[src/rtl/gemm_pkg.sv]
// gemm_pkg -- definitions shared by the GEMM datapath blocks.
//   SEL_*          : encodings of the systolic array acc_mux_sel input
//   feeder_state_e : tile sequencing states of systolic_skew_feeder
//   max_int        : elaboration-time helper for sizing counters
package gemm_pkg;

  localparam logic [1:0] SEL_ACC   = 2'b00;
  localparam logic [1:0] SEL_SOUTH = 2'b01;
  localparam logic [1:0] SEL_EAST  = 2'b10;

  typedef enum logic [2:0] {
    ST_IDLE,
    ST_FETCH,
    ST_WAIT,
    ST_DRAIN,
    ST_FLUSH,
    ST_DONE
  } feeder_state_e;

  function automatic int max_int(input int a, input int b);
    return (a > b) ? a : b;
  endfunction

endpackage

[src/rtl/skew_delay_line.sv]
// skew_delay_line -- fixed-depth register delay line with zero fill.
// When valid_i is low a zero is shifted in instead of data_i, so the
// output reads zero everywhere outside the window of valid samples.
//   clk_i   : clock
//   rst_i   : synchronous active-high reset, clears every stage
//   valid_i : data_i qualifier for the current cycle
//   data_i  : sample entering the line
//   data_o  : sample delayed by Depth cycles
module skew_delay_line #(
  parameter int Depth = 1,
  parameter int Width = 8
) (
  input  logic             clk_i,
  input  logic             rst_i,
  input  logic             valid_i,
  input  logic [Width-1:0] data_i,
  output logic [Width-1:0] data_o
);

  logic [Width-1:0] stage_reg [Depth];

  always_ff @(posedge clk_i) begin
    if (rst_i) begin
      for (int d = 0; d < Depth; d++) begin
        stage_reg[d] <= '0;
      end
    end else begin
      stage_reg[0] <= valid_i ? data_i : '0;
      for (int d = 1; d < Depth; d++) begin
        stage_reg[d] <= stage_reg[d-1];
      end
    end
  end

  assign data_o = stage_reg[Depth-1];

endmodule

[src/rtl/systolic_skew_feeder.sv]
// systolic_skew_feeder -- reads one K-deep GEMM tile from the A and B
// operand SRAMs and presents it diagonally skewed to the west (A) and
// north (B) edges of an N x N systolic array, then sequences the drain
// and east-ward flush of the accumulated results.
//   clk_i / rst_i       : clock, synchronous active-high reset
//   start_i             : tile start, honoured only while idle
//   sram_a/b_rdata_i    : A column k / B row k, one lane per array row/col
//   sram_rd_en_o/addr_o : shared read port control (1-cycle latency SRAM)
//   a_skew_o / b_skew_o : lane i delayed by i+1 cycles behind the SRAM data
//   valid_data_o        : high while any lane carries operand data
//   acc_mux_sel_o       : SEL_EAST during flush, SEL_ACC otherwise
//   busy_o / done_o     : tile in progress / single-cycle completion pulse
module systolic_skew_feeder
  import gemm_pkg::*;
#(
  parameter  int NumInputs   = 4,
  parameter  int InDataWidth = 8,
  parameter  int KDepth      = 4,
  localparam int AddrWidth   = (KDepth > 1) ? $clog2(KDepth) : 1
) (
  input  logic                                        clk_i,
  input  logic                                        rst_i,
  input  logic                                        start_i,
  input  logic signed [NumInputs-1:0][InDataWidth-1:0] sram_a_rdata_i,
  input  logic signed [NumInputs-1:0][InDataWidth-1:0] sram_b_rdata_i,
  output logic                                        sram_rd_en_o,
  output logic        [AddrWidth-1:0]                 sram_rd_addr_o,
  output logic signed [NumInputs-1:0][InDataWidth-1:0] a_skew_o,
  output logic signed [NumInputs-1:0][InDataWidth-1:0] b_skew_o,
  output logic                                        valid_data_o,
  output logic        [1:0]                           acc_mux_sel_o,
  output logic                                        busy_o,
  output logic                                        done_o
);

  // One counter serves every timed state; the longest is WAIT (N+1 cycles).
  localparam int CntMax   = max_int(KDepth, NumInputs + 1);
  localparam int CntWidth = $clog2(CntMax + 1);

  localparam logic [CntWidth-1:0] FetchLast = CntWidth'(KDepth - 1);
  localparam logic [CntWidth-1:0] WaitLast  = CntWidth'(NumInputs);
  localparam logic [CntWidth-1:0] DrainLast = CntWidth'((NumInputs > 1) ? NumInputs - 2 : 0);
  localparam logic [CntWidth-1:0] FlushLast = CntWidth'(NumInputs - 1);

  feeder_state_e          state_reg;
  logic [CntWidth-1:0]    cnt_reg;
  logic                   rd_en_reg;
  logic [AddrWidth-1:0]   rd_addr_reg;
  logic [1:0]             sel_reg;
  logic                   busy_reg;
  logic                   done_reg;

  // rdata qualifier: the SRAM answers one cycle after the read request.
  logic                   rd_valid_reg;
  // Bit i is high while lane i's skew output holds operand data.
  logic [NumInputs-1:0]   lane_valid_reg;

  // Sequencer. Outputs are registered alongside the state so that each one
  // takes its new value in the same cycle the state changes.
  always_ff @(posedge clk_i) begin
    if (rst_i) begin
      state_reg   <= ST_IDLE;
      cnt_reg     <= '0;
      rd_en_reg   <= 1'b0;
      rd_addr_reg <= '0;
      sel_reg     <= SEL_ACC;
      busy_reg    <= 1'b0;
      done_reg    <= 1'b0;
    end else begin
      case (state_reg)
        ST_IDLE: begin
          if (start_i) begin
            state_reg   <= ST_FETCH;
            cnt_reg     <= '0;
            rd_en_reg   <= 1'b1;
            rd_addr_reg <= '0;
            busy_reg    <= 1'b1;
          end
        end
        ST_FETCH: begin
          if (cnt_reg == FetchLast) begin
            state_reg   <= ST_WAIT;
            cnt_reg     <= '0;
            rd_en_reg   <= 1'b0;
            rd_addr_reg <= '0;
          end else begin
            cnt_reg     <= cnt_reg + 1'b1;
            rd_addr_reg <= rd_addr_reg + 1'b1;
          end
        end
        ST_WAIT: begin
          if (cnt_reg == WaitLast) begin
            cnt_reg <= '0;
            // A 1-wide array has no drain phase at all.
            if (NumInputs > 1) begin
              state_reg <= ST_DRAIN;
            end else begin
              state_reg <= ST_FLUSH;
              sel_reg   <= SEL_EAST;
            end
          end else begin
            cnt_reg <= cnt_reg + 1'b1;
          end
        end
        ST_DRAIN: begin
          if (cnt_reg == DrainLast) begin
            state_reg <= ST_FLUSH;
            cnt_reg   <= '0;
            sel_reg   <= SEL_EAST;
          end else begin
            cnt_reg <= cnt_reg + 1'b1;
          end
        end
        ST_FLUSH: begin
          if (cnt_reg == FlushLast) begin
            state_reg <= ST_DONE;
            cnt_reg   <= '0;
            sel_reg   <= SEL_ACC;
            done_reg  <= 1'b1;
          end else begin
            cnt_reg <= cnt_reg + 1'b1;
          end
        end
        ST_DONE: begin
          state_reg <= ST_IDLE;
          done_reg  <= 1'b0;
          busy_reg  <= 1'b0;
        end
        default: begin
          state_reg <= ST_IDLE;
          cnt_reg   <= '0;
          rd_en_reg <= 1'b0;
          sel_reg   <= SEL_ACC;
          busy_reg  <= 1'b0;
          done_reg  <= 1'b0;
        end
      endcase
    end
  end

  // valid_data_o follows the data through the skew, not the FSM: the flag
  // rides a shift register one stage per lane, ORed across lanes.
  always_ff @(posedge clk_i) begin
    if (rst_i) begin
      rd_valid_reg   <= 1'b0;
      lane_valid_reg <= '0;
    end else begin
      rd_valid_reg   <= rd_en_reg;
      lane_valid_reg <= (lane_valid_reg << 1) | NumInputs'(rd_valid_reg);
    end
  end

  genvar gi;
  generate
    for (gi = 0; gi < NumInputs; gi++) begin : g_lane
      skew_delay_line #(
        .Depth (gi + 1),
        .Width (InDataWidth)
      ) u_a_skew (
        .clk_i   (clk_i),
        .rst_i   (rst_i),
        .valid_i (rd_valid_reg),
        .data_i  (sram_a_rdata_i[gi]),
        .data_o  (a_skew_o[gi])
      );

      skew_delay_line #(
        .Depth (gi + 1),
        .Width (InDataWidth)
      ) u_b_skew (
        .clk_i   (clk_i),
        .rst_i   (rst_i),
        .valid_i (rd_valid_reg),
        .data_i  (sram_b_rdata_i[gi]),
        .data_o  (b_skew_o[gi])
      );
    end
  endgenerate

  assign sram_rd_en_o   = rd_en_reg;
  assign sram_rd_addr_o = rd_addr_reg;
  assign valid_data_o   = |lane_valid_reg;
  assign acc_mux_sel_o  = sel_reg;
  assign busy_o         = busy_reg;
  assign done_o         = done_reg;

endmodule

[config.mk]
export PLATFORM = ihp-sg13g2
export DESIGN_NAME = systolic_skew_feeder
export DESIGN_NICKNAME = d
export VERILOG_FILES = /design/src/rtl/gemm_pkg.sv /design/src/rtl/skew_delay_line.sv /design/src/rtl/systolic_skew_feeder.sv
export SDC_FILE = /design/constraint.sdc
export NUM_CORES = 1
export LEC_CHECK = 0
export ABC_CLOCK_PERIOD_IN_PS = 900
export BUFFER_PORTS_ARGS = -buffer_cell sg13g2_buf_2
export CAP_MARGIN = 20
export CORE_UTILIZATION = 46
export DETAILED_ROUTE_END_ITERATION = 8
export HOLD_SLACK_MARGIN = 0.06
export PLACE_DENSITY = 0.71
export SLEW_MARGIN = 20
export SYNTH_ARGS = -nofsm -noshare
export SYNTH_HDL_FRONTEND = slang
export SYNTH_HIERARCHICAL = 1
export SYNTH_SLANG_ARGS = --single-unit
[constraint.sdc]
create_clock -name clk_i -period 0.9 [get_ports clk_i]
set_input_delay 0.09 -clock clk_i [delete_from_list [all_inputs] [get_ports clk_i]]
set_output_delay 0.09 -clock clk_i [all_outputs]
set_load 0.01 [all_outputs]
Word-level counts from Yosys, hierarchy flattened
Memory sizes are Yosys's and may differ from the RTL's.
Index checks and enable logic that the tools add are counted.
{ "classes": {"n_addsub": 2, "eq_ne": 13, "muxes": 56, "n_bitwise": 24, "n_reduce_logical": 17} }
{ "ops": {"columns": ["op", "count"], "rows": [
  ["8-bit 2-to-1 mux", 28],
  ["3-bit case mux with 5 select lines", 2],
  ["3-bit 2-to-1 mux", 9],
  ["4-bit OR reduction", 5],
  ["1-bit bitwise OR", 18],
  ["8-bit OR reduction", 2],
  ["3-bit by 2-bit equality test with 1-bit output, second input constant", 4],
  ["2-bit inequality test, second input constant", 5],
  ["3-bit equality test, second input constant", 3],
  ["1-bit 2-to-1 mux", 8],
  ["2-bit 2-to-1 mux", 4],
  ["2-bit AND reduction", 4],
  ["2-bit case mux with 3 select lines", 1],
  ["3-bit AND reduction", 2],
  ["1-bit NOT", 5],
  ["5-bit AND reduction", 1],
  ["4-bit by 1-bit bitwise OR with 4-bit output", 1],
  ["1-bit case mux with 2 select lines", 2],
  ["2-bit case mux with 2 select lines", 1],
  ["3-bit by 1-bit adder with 3-bit output, second input constant", 1],
  ["3-bit by 1-bit equality test with 1-bit output, second input constant", 1],
  ["3-bit logical NOT", 1],
  ["1-bit case mux with 3 select lines", 1],
  ["2-bit by 1-bit adder with 2-bit output, second input constant", 1],
  ["2 further kinds", 2]
]} }
{ "totals": {"regBits": 18, "mem_bits_rw": 160, "in_bits": 67, "out_inout_bits": 72, "word_cells": 129, "n_memories": 8} }
{ "memory_table": {"columns": ["memory", "depth", "width", "rd", "rd_clocked_by_memory_dff", "write_ports", "line", "text"], "rows": [
  ["g_lane[3].u_a_skew.stage_reg", 4, 8, 4, 0, 4, "skew_delay_line.sv:20", "logic [Width-1:0] stage_reg [Depth];"],
  ["g_lane[3].u_b_skew.stage_reg", 4, 8, 4, 0, 4, "skew_delay_line.sv:20", null],
  ["g_lane[2].u_a_skew.stage_reg", 3, 8, 3, 0, 3, "skew_delay_line.sv:20", null],
  ["g_lane[2].u_b_skew.stage_reg", 3, 8, 3, 0, 3, "skew_delay_line.sv:20", null],
  ["g_lane[1].u_a_skew.stage_reg", 2, 8, 2, 0, 2, "skew_delay_line.sv:20", null],
  ["g_lane[1].u_b_skew.stage_reg", 2, 8, 2, 0, 2, "skew_delay_line.sv:20", null],
  ["+2 memories", null, null, null, null, null, null, null]
]} }

Depth between registers and ports, before layout
Gate-level depths: netlist (run 1).
{ "logic_depth": {"depth_word": 4, "ltp_mapped": 6} }

By module
Netlist (run 1), hierarchy kept.
{ "modules_own_cells": {"columns": ["mod", "instances", "cells_per_inst", "area_each_um2"], "rows": [
  ["skew_delay_line (g_lane[3].u_a_skew ...)", 2, 69, 1919.6],
  ["skew_delay_line (g_lane[2].u_a_skew ...)", 2, 60, 1504.1],
  ["skew_delay_line (g_lane[1].u_a_skew ...)", 2, 43, 1030.6],
  ["systolic_skew_feeder", 1, 116, 1819.8],
  ["skew_delay_line (g_lane[0].u_a_skew ...)", 2, 18, 484.4]
]} }

Worst setup path before layout (run 1)
No wires, ideal clock.
{ "synth_timing": {"path_kind": "register to register", "startpoint": "register state_reg[1]", "endpoint": "register cnt_reg[0]", "setup_ns": 0.126, "arrival_ns": 0.676, "t_required_ns": 0.774, "setup_slack_ns": 0.098, "path_stages_with_launch": 5, "path_buffers": 1, "cell_sequence": "dfrbpq_1 buf_2 a21oi_1 or4_1 a21oi_1"} }
{ "synth_via": {"elab_chain_cells": 3, "word_cells_on_any_way": 11, "cone_classes": "6 x eq/ne; 1 x mux; 1 x bitwise; 3 x reduce/logical"} }
{ "synth_lines": {"columns": ["item", "line", "text"], "rows": [
  ["start: declaration", "systolic_skew_feeder.sv:45", "feeder_state_e state_reg;"],
  ["start signal: assignment", "systolic_skew_feeder.sv:62", "state_reg <= ST_IDLE;"],
  ["start signal: assignment", "systolic_skew_feeder.sv:73", "state_reg <= ST_FETCH;"],
  ["start signal: assignment", "systolic_skew_feeder.sv:82", "state_reg <= ST_WAIT;"],
  ["3-bit equality test, or another cell as far along", "systolic_skew_feeder.sv:70", "case (state_reg)"],
  ["2-bit OR reduction (no source line), or another cell as far along", null, null],
  ["3-bit case mux with 5 select lines / 2-bit AND reduction (equally long branches)", null, null],
  ["end signal: assignment", "systolic_skew_feeder.sv:87", "cnt_reg <= cnt_reg + 1'b1;"],
  ["end signal: assignment", "systolic_skew_feeder.sv:102", "cnt_reg <= cnt_reg + 1'b1;"],
  ["end signal: assignment", "systolic_skew_feeder.sv:111", "cnt_reg <= cnt_reg + 1'b1;"],
  ["end: declaration", "systolic_skew_feeder.sv:46", "logic [CntWidth-1:0] cnt_reg;"]
]} }
Parallel ways exist; a longest one is shown, timed or not.
A chain may end at the register's enable or synchronous reset.

Worst setup path in the final report (run 1)
{ "layout_timing": {"startpoint": "register lane_valid_reg[2]", "endpoint": "output valid_data_o"} }
{ "layout_via": {"elab_chain_cells": 1} }
{ "layout_lines": {"columns": ["item", "line", "text"], "rows": [
  ["start: declaration", "systolic_skew_feeder.sv:56", "logic [NumInputs-1:0] lane_valid_reg;"],
  ["start signal: assignment", "systolic_skew_feeder.sv:149", "lane_valid_reg <= (lane_valid_reg << 1) | NumInputs'(rd_valid_reg);"],
  ["4-bit OR reduction", "systolic_skew_feeder.sv:182", "assign valid_data_o = |lane_valid_reg;"],
  ["end: declaration", "systolic_skew_feeder.sv:30", "output logic valid_data_o,"]
]} }
Every way passes these cells.

==> metrics.txt, run 1 <==
status finished, violations left; failing checks fanout limit, setup timing; area of the multi-input gates between 2000 and 2500 sq um; static leakage about 0.62 uW; share of cells above drive strength 1 0.241; Reg clk slew, reported paths 30 ps; max-slew violation count 0; pin count of the biggest net entering global routing 17; Initial Util 0.475; Area after DPL 14000 sq um; Worst-Skew Late Latency about 370 ps; Finished Layout Cells 925; Antenna Violating Nets Remaining 0; final setup fails 3; CTS root buffer buf_8; PortBufs 137; DRC errors left 0; core area 24600 sq um; initial DRC count 189; Final Hold Fails 0; min cycle time layout approximately 940 ps; clock share of power 0.400; Row Count just over 40; clk_skew 3.86 ps; DIE HEIGHT 194 um; wire per inst 20.5 um; Overall Global Routing Usage 0.0683; Worst EP required 810 ps; final WL 19000 um; unrepaired setup endpoints after global routing yes; cell area after synthesis about 12000 sq um; vias in the first global route between 4000 and 5000; Avg Synthesized Cell Area 23.6 sq um; Arr. time, crit path 850 ps; DR vias 4059; tap cells 0; FILL cells 1076; placed cells a little under 800; CTS max path bufs 3; pre-CTS worst setup slack -44.2 ps; worst vdd ir 7.46 mV; Synth cell types 31; critical path class flop to primary output; Slew @ Worst Pin roughly 180 ps; CTS buffer count 49; H-tree levels 5; area grow syn2layout 43.6%; worst setup margin -36.0 ps; FMAX about 1100 MHz; Tot Pwr 19300 uW; Antenna Cells 0; max-fanout violation count 1; CP Max Fanout 2; Mapped Cells roughly 500; Hold Crit Class input pin to flop; antenna violations before repair 0; first-pass GRT wire length 29800 um; Flop pwr share 0.562; sequential standard cell area 8680 sq um; Via density 4.39; CTS tree built; Net Sw Frac 0.143; Max-Cap Viols 0; register area share after synthesis 0.741; Finished Cell Area 16800 sq um; die width just under 200 um; Yosys warnings 13; DP HPWL 12700 um; die area 37800 sq um; IO Pins 139; Final GP Congestion ~0.57; Yosys reg bits 177; P_sw 2770 uW; internal power about 17000 uW; CP startpoint kind flop; Layout Nets 979; CTS sink cnt 177; combinational power share 0.038; First-pass DRT Iterations 4; pwr dens 1150 nW/um^2; relative slew slack 0.929; grt ovf 0; Tcrit/Tclk final 1.04; CP Capture Type primary output
-- path summary, 6_finish.rpt --
kind	start	end	slack [ps]	cells after the start
worst max register to register	state_reg[0]$_SDFFE_PP0P_	cnt_reg[1]$_SDFFE_PP0P_	-30	5
worst max-delay path	lane_valid_reg[2]$_SDFF_PP0_	valid_data_o	-40	2
worst min register to register	g_lane[3].u_b_skew/stage_reg[2][1]$_SDFF_PP0_	g_lane[3].u_b_skew/stage_reg[3][1]$_SDFF_PP0_	250	1
worst min-delay path	sram_a_rdata_i[12]	g_lane[1].u_a_skew/stage_reg[0][4]$_SDFF_PP0_	250	3
-- cells by family after synthesis --
kind of cell,synth area share
buf+inv,0.0498
other cells,0.00620
flops,0.741
compound gates,0.0251
xor+xnor,0.00124
simple gates,0.173
mux,0.00310
-- critical path, cell delays in order (launching register included) --
cell and delay [ps]:
dfrbpq_1 170, or4_1 210, buf_2 100
-- metal layers --
| layer | up-vias | global-route usage | wire, um |
|---|---|---|---|
| Metal5 | - | 0 | 0 |
| Metal4 | 0 | 0.000232 | 212 |
| Metal3 | 45 | 0.0980 | 7460 |
| Metal2 | 1671 | 0.185 | 11300 |
| Metal1 | 2343 | - | - |
-- cells in the final DEF, fill, tap and decap left out, drive strengths merged, types with 2 or more instances in the layout --
master and instances:
a21o 2, a21oi 13, a221oi 4, and2 68, buf 233, dfrbpq 177
dlygate4sd3 66, inv 22, mux2 2, nand2 5, nand2b 4, nand3b 3
nand4 2, nor2 6, nor2b 114, nor3 5, nor4 2, o21ai 9
or2 3, or4 3, tiehi 177
-- cell usage after synthesis (all sizes together) --
library cell,n,area share
nand2b,4,0.0031
nand2,5,0.0031
a21oi,13,0.010
dfrbpq,177,0.74
nand3b,3,0.0033
nand4,2,0.0019
buf,53,0.047
a21o,2,0.0022
tiehi,9,0.0056
a22oi,1,0.00093
or4,3,0.0037
inv,7,0.0033
tielo,1,0.00062
nor2b,114,0.091
o21ai,9,0.0070
nand3,1,0.00078
xnor2,1,0.0012
mux2,2,0.0031
nor2,6,0.0040
and3,1,0.0011
and2,68,0.053
or2,3,0.0023
nor4,2,0.0019
nor3,5,0.0045
a221oi,4,0.0050
-- power groups by stage --
stage / logic, uW / clock network [uW] / registers [uW]
2_1_floorplan: 317 / 0 / 10900
3_3_place_gp: 497 / 0 / 10900
3_5_place_dp: 512 / 0 / 10900
4_1_cts: 692 / 7870 / 10900
5_1_grt: 799 / 8220 / 10900
6_report: 731 / 7740 / 10900
-- layout make-up --
type | count | share of cell area
Sequential cell | 177 | 0.517
Multi-Input combinational cell | 249 | 0.142
Tie cell | 178 | 0.0769
Clock buffer | 49 | 0.0895
Clock inverter | 15 | 0.00486
Timing Repair Buffer | 250 | 0.167
Inverter | 7 | 0.00238
-- metrics by stage --
step	utilization	hold slack, ps	TNS, ps
global placement	0.569	241	0
detailed placement	0.569	241	-47.8
floorplan	-	177	0
finish	0.682	247	-71.8
CTS	0.678	217	-56.2
global route	0.682	221	-477
-- repair_timing --
item,CTS,global route
setup buffers,1,9
endpoints found under the setup margin,6,10
resized for setup,3,8
pin swaps,4,8
hold buffers,66,0
hold endpoints to repair,68,0
Power figures use the tool's default switching activity.
==> inputs of run 2 (changes only) <==
==> constraint.sdc (replaced) <==
create_clock -name clk_i -period 0.9 [get_ports clk_i]
set_input_delay 0.09 -clock clk_i [delete_from_list [all_inputs] [get_ports clk_i]]
set_output_delay 0.09 -clock clk_i [all_outputs]
set_load 0.005 [all_outputs]
==> run 2 against run 1 <==
Against the previous run:
- the run still ends with fanout limit, setup timing unresolved
- sequential share of layout area about the same
- global-route usage unchanged
- maximum frequency rose by 0.80%
- critical path type unchanged
==> metrics.txt, run 2 (synthesis results as in run 1) <==
Worst Hold End g_lane[1].u_a_skew/stage_reg[0][4]$_SDFF_PP0_; Max-Cap Viols 0 (unchanged); worst setup margin -28.6 ps (+7.41 ps); FMAX 1080 MHz (+0.80%); Tot Pwr 19300 uW (about the same); Antenna Cells 0 (unchanged); PortBufs 137 (unchanged); CTS sink cnt 177 (unchanged); pin count of the biggest net entering global routing 17 (unchanged); reg2reg path depth 5 (unchanged); Row Count 41 (unchanged); Tcrit/Tclk final 1.03 (-0.00824); antenna violations before repair 0 (unchanged); Layout Nets 979 (unchanged); Hold Path Stages 3 (unchanged); Reg clk slew, reported paths 30 ps (about the same); tap cells 0 (unchanged); DR vias 4073 (+0.34%); Worst EP required 810 ps (about the same); First-pass DRT Iterations 4 (unchanged); Initial Util 0.475 (unchanged); setup_tns -59.1 ps (+12.8 ps); crit path from lane_valid_reg[2]$_SDFF_PP0_; IO Pins 139 (unchanged); sequential standard cell area 8680 sq um (unchanged); final hold slack 247 ps (-0.00300 ps); CTS buffer count 49 (unchanged); relative slew slack 0.931 (+0.00235); reg2reg end cnt_reg[1]$_SDFFE_PP0P_; Overall Global Routing Usage 0.0683 (unchanged); most frequent cells in the layout 177 x tiehi, 173 x dfrbpq_1, 148 x buf_2; Final Hold Fails 0 (unchanged); DIE HEIGHT 194 um (unchanged); area of the multi-input gates 2400 sq um (+0.15%); CTS tree built; die area 37800 sq um (unchanged); Finished Layout Cells 925 (unchanged); grt ovf 0 (unchanged); HP Start sram_a_rdata_i[12]; failing checks fanout limit, setup timing; pwr dens 1150 nW/um^2 (about the same); final WL 18900 um (-0.47%); area grow syn2layout 43.6% (about the same); static leakage 0.625 uW (about the same); max-fanout violation count 1 (unchanged); min cycle time layout 929 ps (-7.41 ps); reg-to-reg slack, setup -20 ps (about the same); DRC errors left 0 (unchanged); Worst-Skew Late Latency 360 ps (about the same); unrepaired setup endpoints after global routing yes; Arr. time, crit path 840 ps (about the same); CTS root buffer buf_8; vias in the first global route 4331 (unchanged); most common cell after layout, fill and taps aside tiehi; CTS max path bufs 3 (unchanged); H-tree levels 5 (unchanged); CP startpoint kind flop; core area 24600 sq um (unchanged); Hold Crit Class input pin to flop; CP Max Fanout 2 (unchanged); Antenna Violating Nets Remaining 0 (unchanged); final setup fails 3 (unchanged); critical path class flop to primary output; clk_skew 3.55 ps (-0.317 ps); Final GP Congestion 0.569 (unchanged); die width 194 um (unchanged); initial DRC count 177 (-6.3%); worst vdd ir 7.45 mV (about the same); FILL cells 1074 (-0.19%); share of cells above drive strength 1 0.242 (+0.00108); max-slew violation count 0 (unchanged); Crit Reg-Reg Startpoint state_reg[0]$_SDFFE_PP0P_; wire per inst 20.4 um (-0.47%); Slew @ Worst Pin 172 ps (-5.89 ps); status finished, violations left; Via density 4.40 (+0.34%); first-pass GRT wire length 29800 um (unchanged); CP Capture Type primary output; placed cells 785 (unchanged); DP HPWL 12700 um (unchanged)
-- run 2: cell types whose count changed in the layout (fill, tap and decap cells not counted) --
cell / change
buf_2: +1
buf_4: -1
nor2_1: -1
nor2_2: +1
-- run 2: report_power, final --
group          total, uW  switching, uW  internal (uW)
Combinational        719            308            411
Sequential         10900           32.1          10800
Clock               7730           2410           5320
-- run 2: what timing repair did --
item,4_1_cts,5_1_grt
setup endpoints to repair,6,10
hold buffers,66,0
pin swaps,4,9
hold endpoints to repair,68,0
setup buffers,1,9
resized for setup,3,8
-- run 2: critical path, stage by stage, from the launching register on --
cell      delay, ps
dfrbpq_1        170
or4_1           210
buf_2            90
-- run 2: final cells by class --
class	count	share of cell area
Clock buffer	49	0.0896
Clock inverter	15	0.00486
Inverter	7	0.00238
Multi-Input combinational cell	249	0.143
Sequential cell	177	0.517
Tie cell	178	0.0769
Timing Repair Buffer	250	0.167
-- run 2: worst max path at each step --
stage                              endpoint  slack, ps  cells after the start
floorplan           cnt_reg[0]$_SDFFE_PP0P_        100                      4
global placement    cnt_reg[1]$_SDFFE_PP0P_          2                      5
detailed placement  cnt_reg[1]$_SDFFE_PP0P_        -40                      5
CTS                            valid_data_o        -50                      2
global route        cnt_reg[1]$_SDFFE_PP0P_       -100                      5
finish                         valid_data_o        -30                      2
-- run 2: through the flow --
step,cell area (sq um),setup slack [ps],util
finish,16800,-28.6,0.682
global route,16800,-104,0.682
CTS,16700,-48.1,0.678
detailed placement,14000,-44.2,0.569
global placement,14000,2.30,0.569
floorplan,12900,97.9,-
-- run 2: layer usage --
metal | global-route usage | wire [um]
Metal2 | 0.185 | 11200
Metal3 | 0.0980 | 7440
Metal4 | 0.000232 | 274
Metal5 | 0 | 0
==> inputs of run 3 (changes only) <==
Settings changed: CORE_MARGIN set to 20.
==> run 3 against run 2 <==
Against the previous run:
- largest power group unchanged
- largest cell class unchanged
- combinational power decreased by 1%
- the run still ends with fanout limit, setup timing unresolved
- sequential cell count stayed put
- via count up 2.6%
- critical path type is now flop to flop
- sequential share of layout area grew 0.17 points
- clock power is essentially flat
- critical endpoint is now cnt_reg[2]$_SDFFE_PP0P_
==> metrics.txt, run 3 (synthesis results as in run 1) <==
Metal4 WL post-DR 270 um (-1.5%); WP buf/inv 2 (+1); pin count of the biggest net entering global routing 17 (unchanged); CTS root buffer buf_8; failing checks fanout limit, setup timing; final WL 20200 um (+6.8%); antenna violations before repair 0 (unchanged); critical path class flop to flop; tap cells 0 (unchanged); reg-to-reg slack, setup -20 ps (about the same); CP Max Fanout 8 (+6); CP Capture Type flop; Layout Nets 982 (+0.31%); most common cell after layout, fill and taps aside tiehi; Levels on crit path 6 (+4); Tot Pwr 19300 uW (+0.12%); Worst EP required 1140 ps (+330 ps); wire per inst 21.7 um (+6.5%); IO Pins 139 (unchanged); Reg clk slew, reported paths 30 ps (about the same); CP top delay family compound AO/OA/AOI/OAI gates; grt ovf 0 (unchanged); Antenna Cells 0 (unchanged); DRC errors left 0 (unchanged); max-fanout violation count 1 (unchanged); unrepaired setup endpoints after global routing yes; Arr. time, crit path 1160 ps (+320 ps); relative slew slack 0.927 (-0.00427); worst vdd ir 15.3 mV (+110%); FILL cells 1084 (+0.93%); share of cells above drive strength 1 0.233 (-0.00940); initial DRC count 244 (+38%); Crit Reg-Reg Startpoint state_reg[0]$_SDFFE_PP0P_; core area 24600 sq um (unchanged); Via density 4.50 (+2.2%); Final GP Congestion 0.540 (-5.1%); Overall Global Routing Usage 0.0675 (-0.000772); die width 199 um (+2.6%); clk_skew 3.87 ps (+0.319 ps); most frequent cells in the layout 177 x tiehi, 172 x dfrbpq_1, 144 x buf_2; Row Count 41 (unchanged); Tcrit/Tclk final 1.03 (-0.00620); P_sw 2790 uW (+1.2%); static leakage 0.627 uW (+0.32%); CTS max path bufs 3 (unchanged); FMAX 1080 MHz (+0.60%); CP endpoint cnt_reg[2]$_SDFFE_PP0P_; reg2reg end cnt_reg[2]$_SDFFE_PP0P_; clock share of power 0.402 (+0.002); area grow syn2layout 43.2%; Antenna Violating Nets Remaining 0 (unchanged); first-pass GRT wire length 30300 um (+1.8%); max-slew violation count 0 (unchanged); crit path from state_reg[0]$_SDFFE_PP0P_; H-tree levels 5 (unchanged); DR vias 4178 (+2.6%); Net Sw Frac 0.144 (+0.00159); combinational power share 0.037 (about the same); CTS sink cnt 177 (unchanged); Flop pwr share 0.562 (about the same); Hold Crit Class input pin to flop; slowest CP cell dfrbpq_2; placed cells 787 (+0.25%); DP HPWL 13700 um (+7.6%); DIE HEIGHT 199 um (+2.6%); First-pass DRT Iterations 4 (unchanged); reg2reg path depth 6 (+1); CP startpoint kind flop; final setup fails 3 (unchanged); worst setup margin -23.0 ps (+5.58 ps); vias in the first global route 4416 (+2.0%); crit-path cells buf_8 > nor2_2 > buf_1 > a221oi_1 > a21oi_1 > o21ai_1; length of routed wiring on Metal2 11300 um (+1.3%); status finished, violations left; Initial Util 0.475 (unchanged); Slew @ Worst Pin 183 ps (+10.7 ps); Max-Cap Viols 0 (unchanged); CTS buffer count 49 (unchanged); pre-CTS worst setup slack -37.6 ps (+6.59 ps); internal power 16500 uW (about the same); Finished Layout Cells 928 (+0.32%); die area 39800 sq um (+5.2%); pwr dens 1150 nW/um^2 (+0.42%); PortBufs 137 (unchanged); Final Hold Fails 0 (unchanged); Worst-Skew Late Latency 360 ps (about the same); min cycle time layout 923 ps (-5.58 ps); CTS tree built; slowest cell delay on critical path 210 ps (about the same); WL Metal3 8590 um (+15%)
run 3: how the worst min path moves through the flow:
stage,start,slack (ps),depth (start not counted),endpoint
floorplan,sram_a_rdata_i[0],180,1,g_lane[0].u_a_skew/stage_reg[0][0]$_SDFF_PP0_
global placement,sram_b_rdata_i[12],240,2,g_lane[1].u_b_skew/stage_reg[0][4]$_SDFF_PP0_
detailed placement,sram_b_rdata_i[16],240,2,g_lane[2].u_b_skew/stage_reg[0][0]$_SDFF_PP0_
CTS,sram_a_rdata_i[6],220,3,g_lane[0].u_a_skew/stage_reg[0][6]$_SDFF_PP0_
global route,sram_a_rdata_i[3],220,3,g_lane[0].u_a_skew/stage_reg[0][3]$_SDFF_PP0_
finish,sram_a_rdata_i[27],250,3,g_lane[3].u_a_skew/stage_reg[0][3]$_SDFF_PP0_
run 3: routing by layer:
layer   vias up  share of wire  track usage
Metal5        -              0            0
Metal4        0          0.013            0
Metal3       51           0.43        0.101
Metal2     1769           0.56        0.178
Metal1     2358              -            -
run 3: power groups by stage:
stage          Clock (uW)  Combinational, uW  Sequential [uW]
5_1_grt              8260                780            10900
6_report             7760                709            10900
3_5_place_dp            0                490            10900
3_3_place_gp            0                474            10900
4_1_cts              7890                677            10800
2_1_floorplan           0                314            10900
run 3: layout make-up:
| cell class | count | area (sq um) | area share |
|---|---|---|---|
| flip-flops and latches | 177 | 8680 | 0.518 |
| clock inverters | 15 | 81.6 | 0.00488 |
| tie cells | 178 | 1290 | 0.0771 |
| clock buffers | 49 | 1500 | 0.0898 |
| multi-input cells | 249 | 2380 | 0.142 |
| inverters | 7 | 39.9 | 0.00238 |
| repair buffers | 253 | 2770 | 0.165 |
run 3: worst reg2reg max path, stage by stage, from the launching register on:
cell	delay (ps)
dfrbpq_2	210
buf_8	90
nor2_2	70
buf_1	80
a221oi_1	190
a21oi_1	70
o21ai_1	90
run 3: timing repair:
| item | CTS | global route |
|---|---|---|
| setup buffers | 3 | 8 |
| hold endpoints to repair | 71 | 0 |
| hold buffers | 66 | 0 |
| pin swaps | 2 | 9 |
| setup endpoints to repair | 5 | 18 |
| resized for setup | 4 | 8 |
run 3: stage by stage:
step           hold WS, ps  instance area (sq um)  setup TNS, ps   util
2_1_floorplan          177                  12900              0      -
3_3_place_gp           240                  14000              0  0.567
3_5_place_dp           243                  14000          -66.6  0.567
4_1_cts                220                  16700          -44.9  0.676
5_1_grt                223                  16700           -403  0.680
6_report               248                  16700          -59.8  0.680
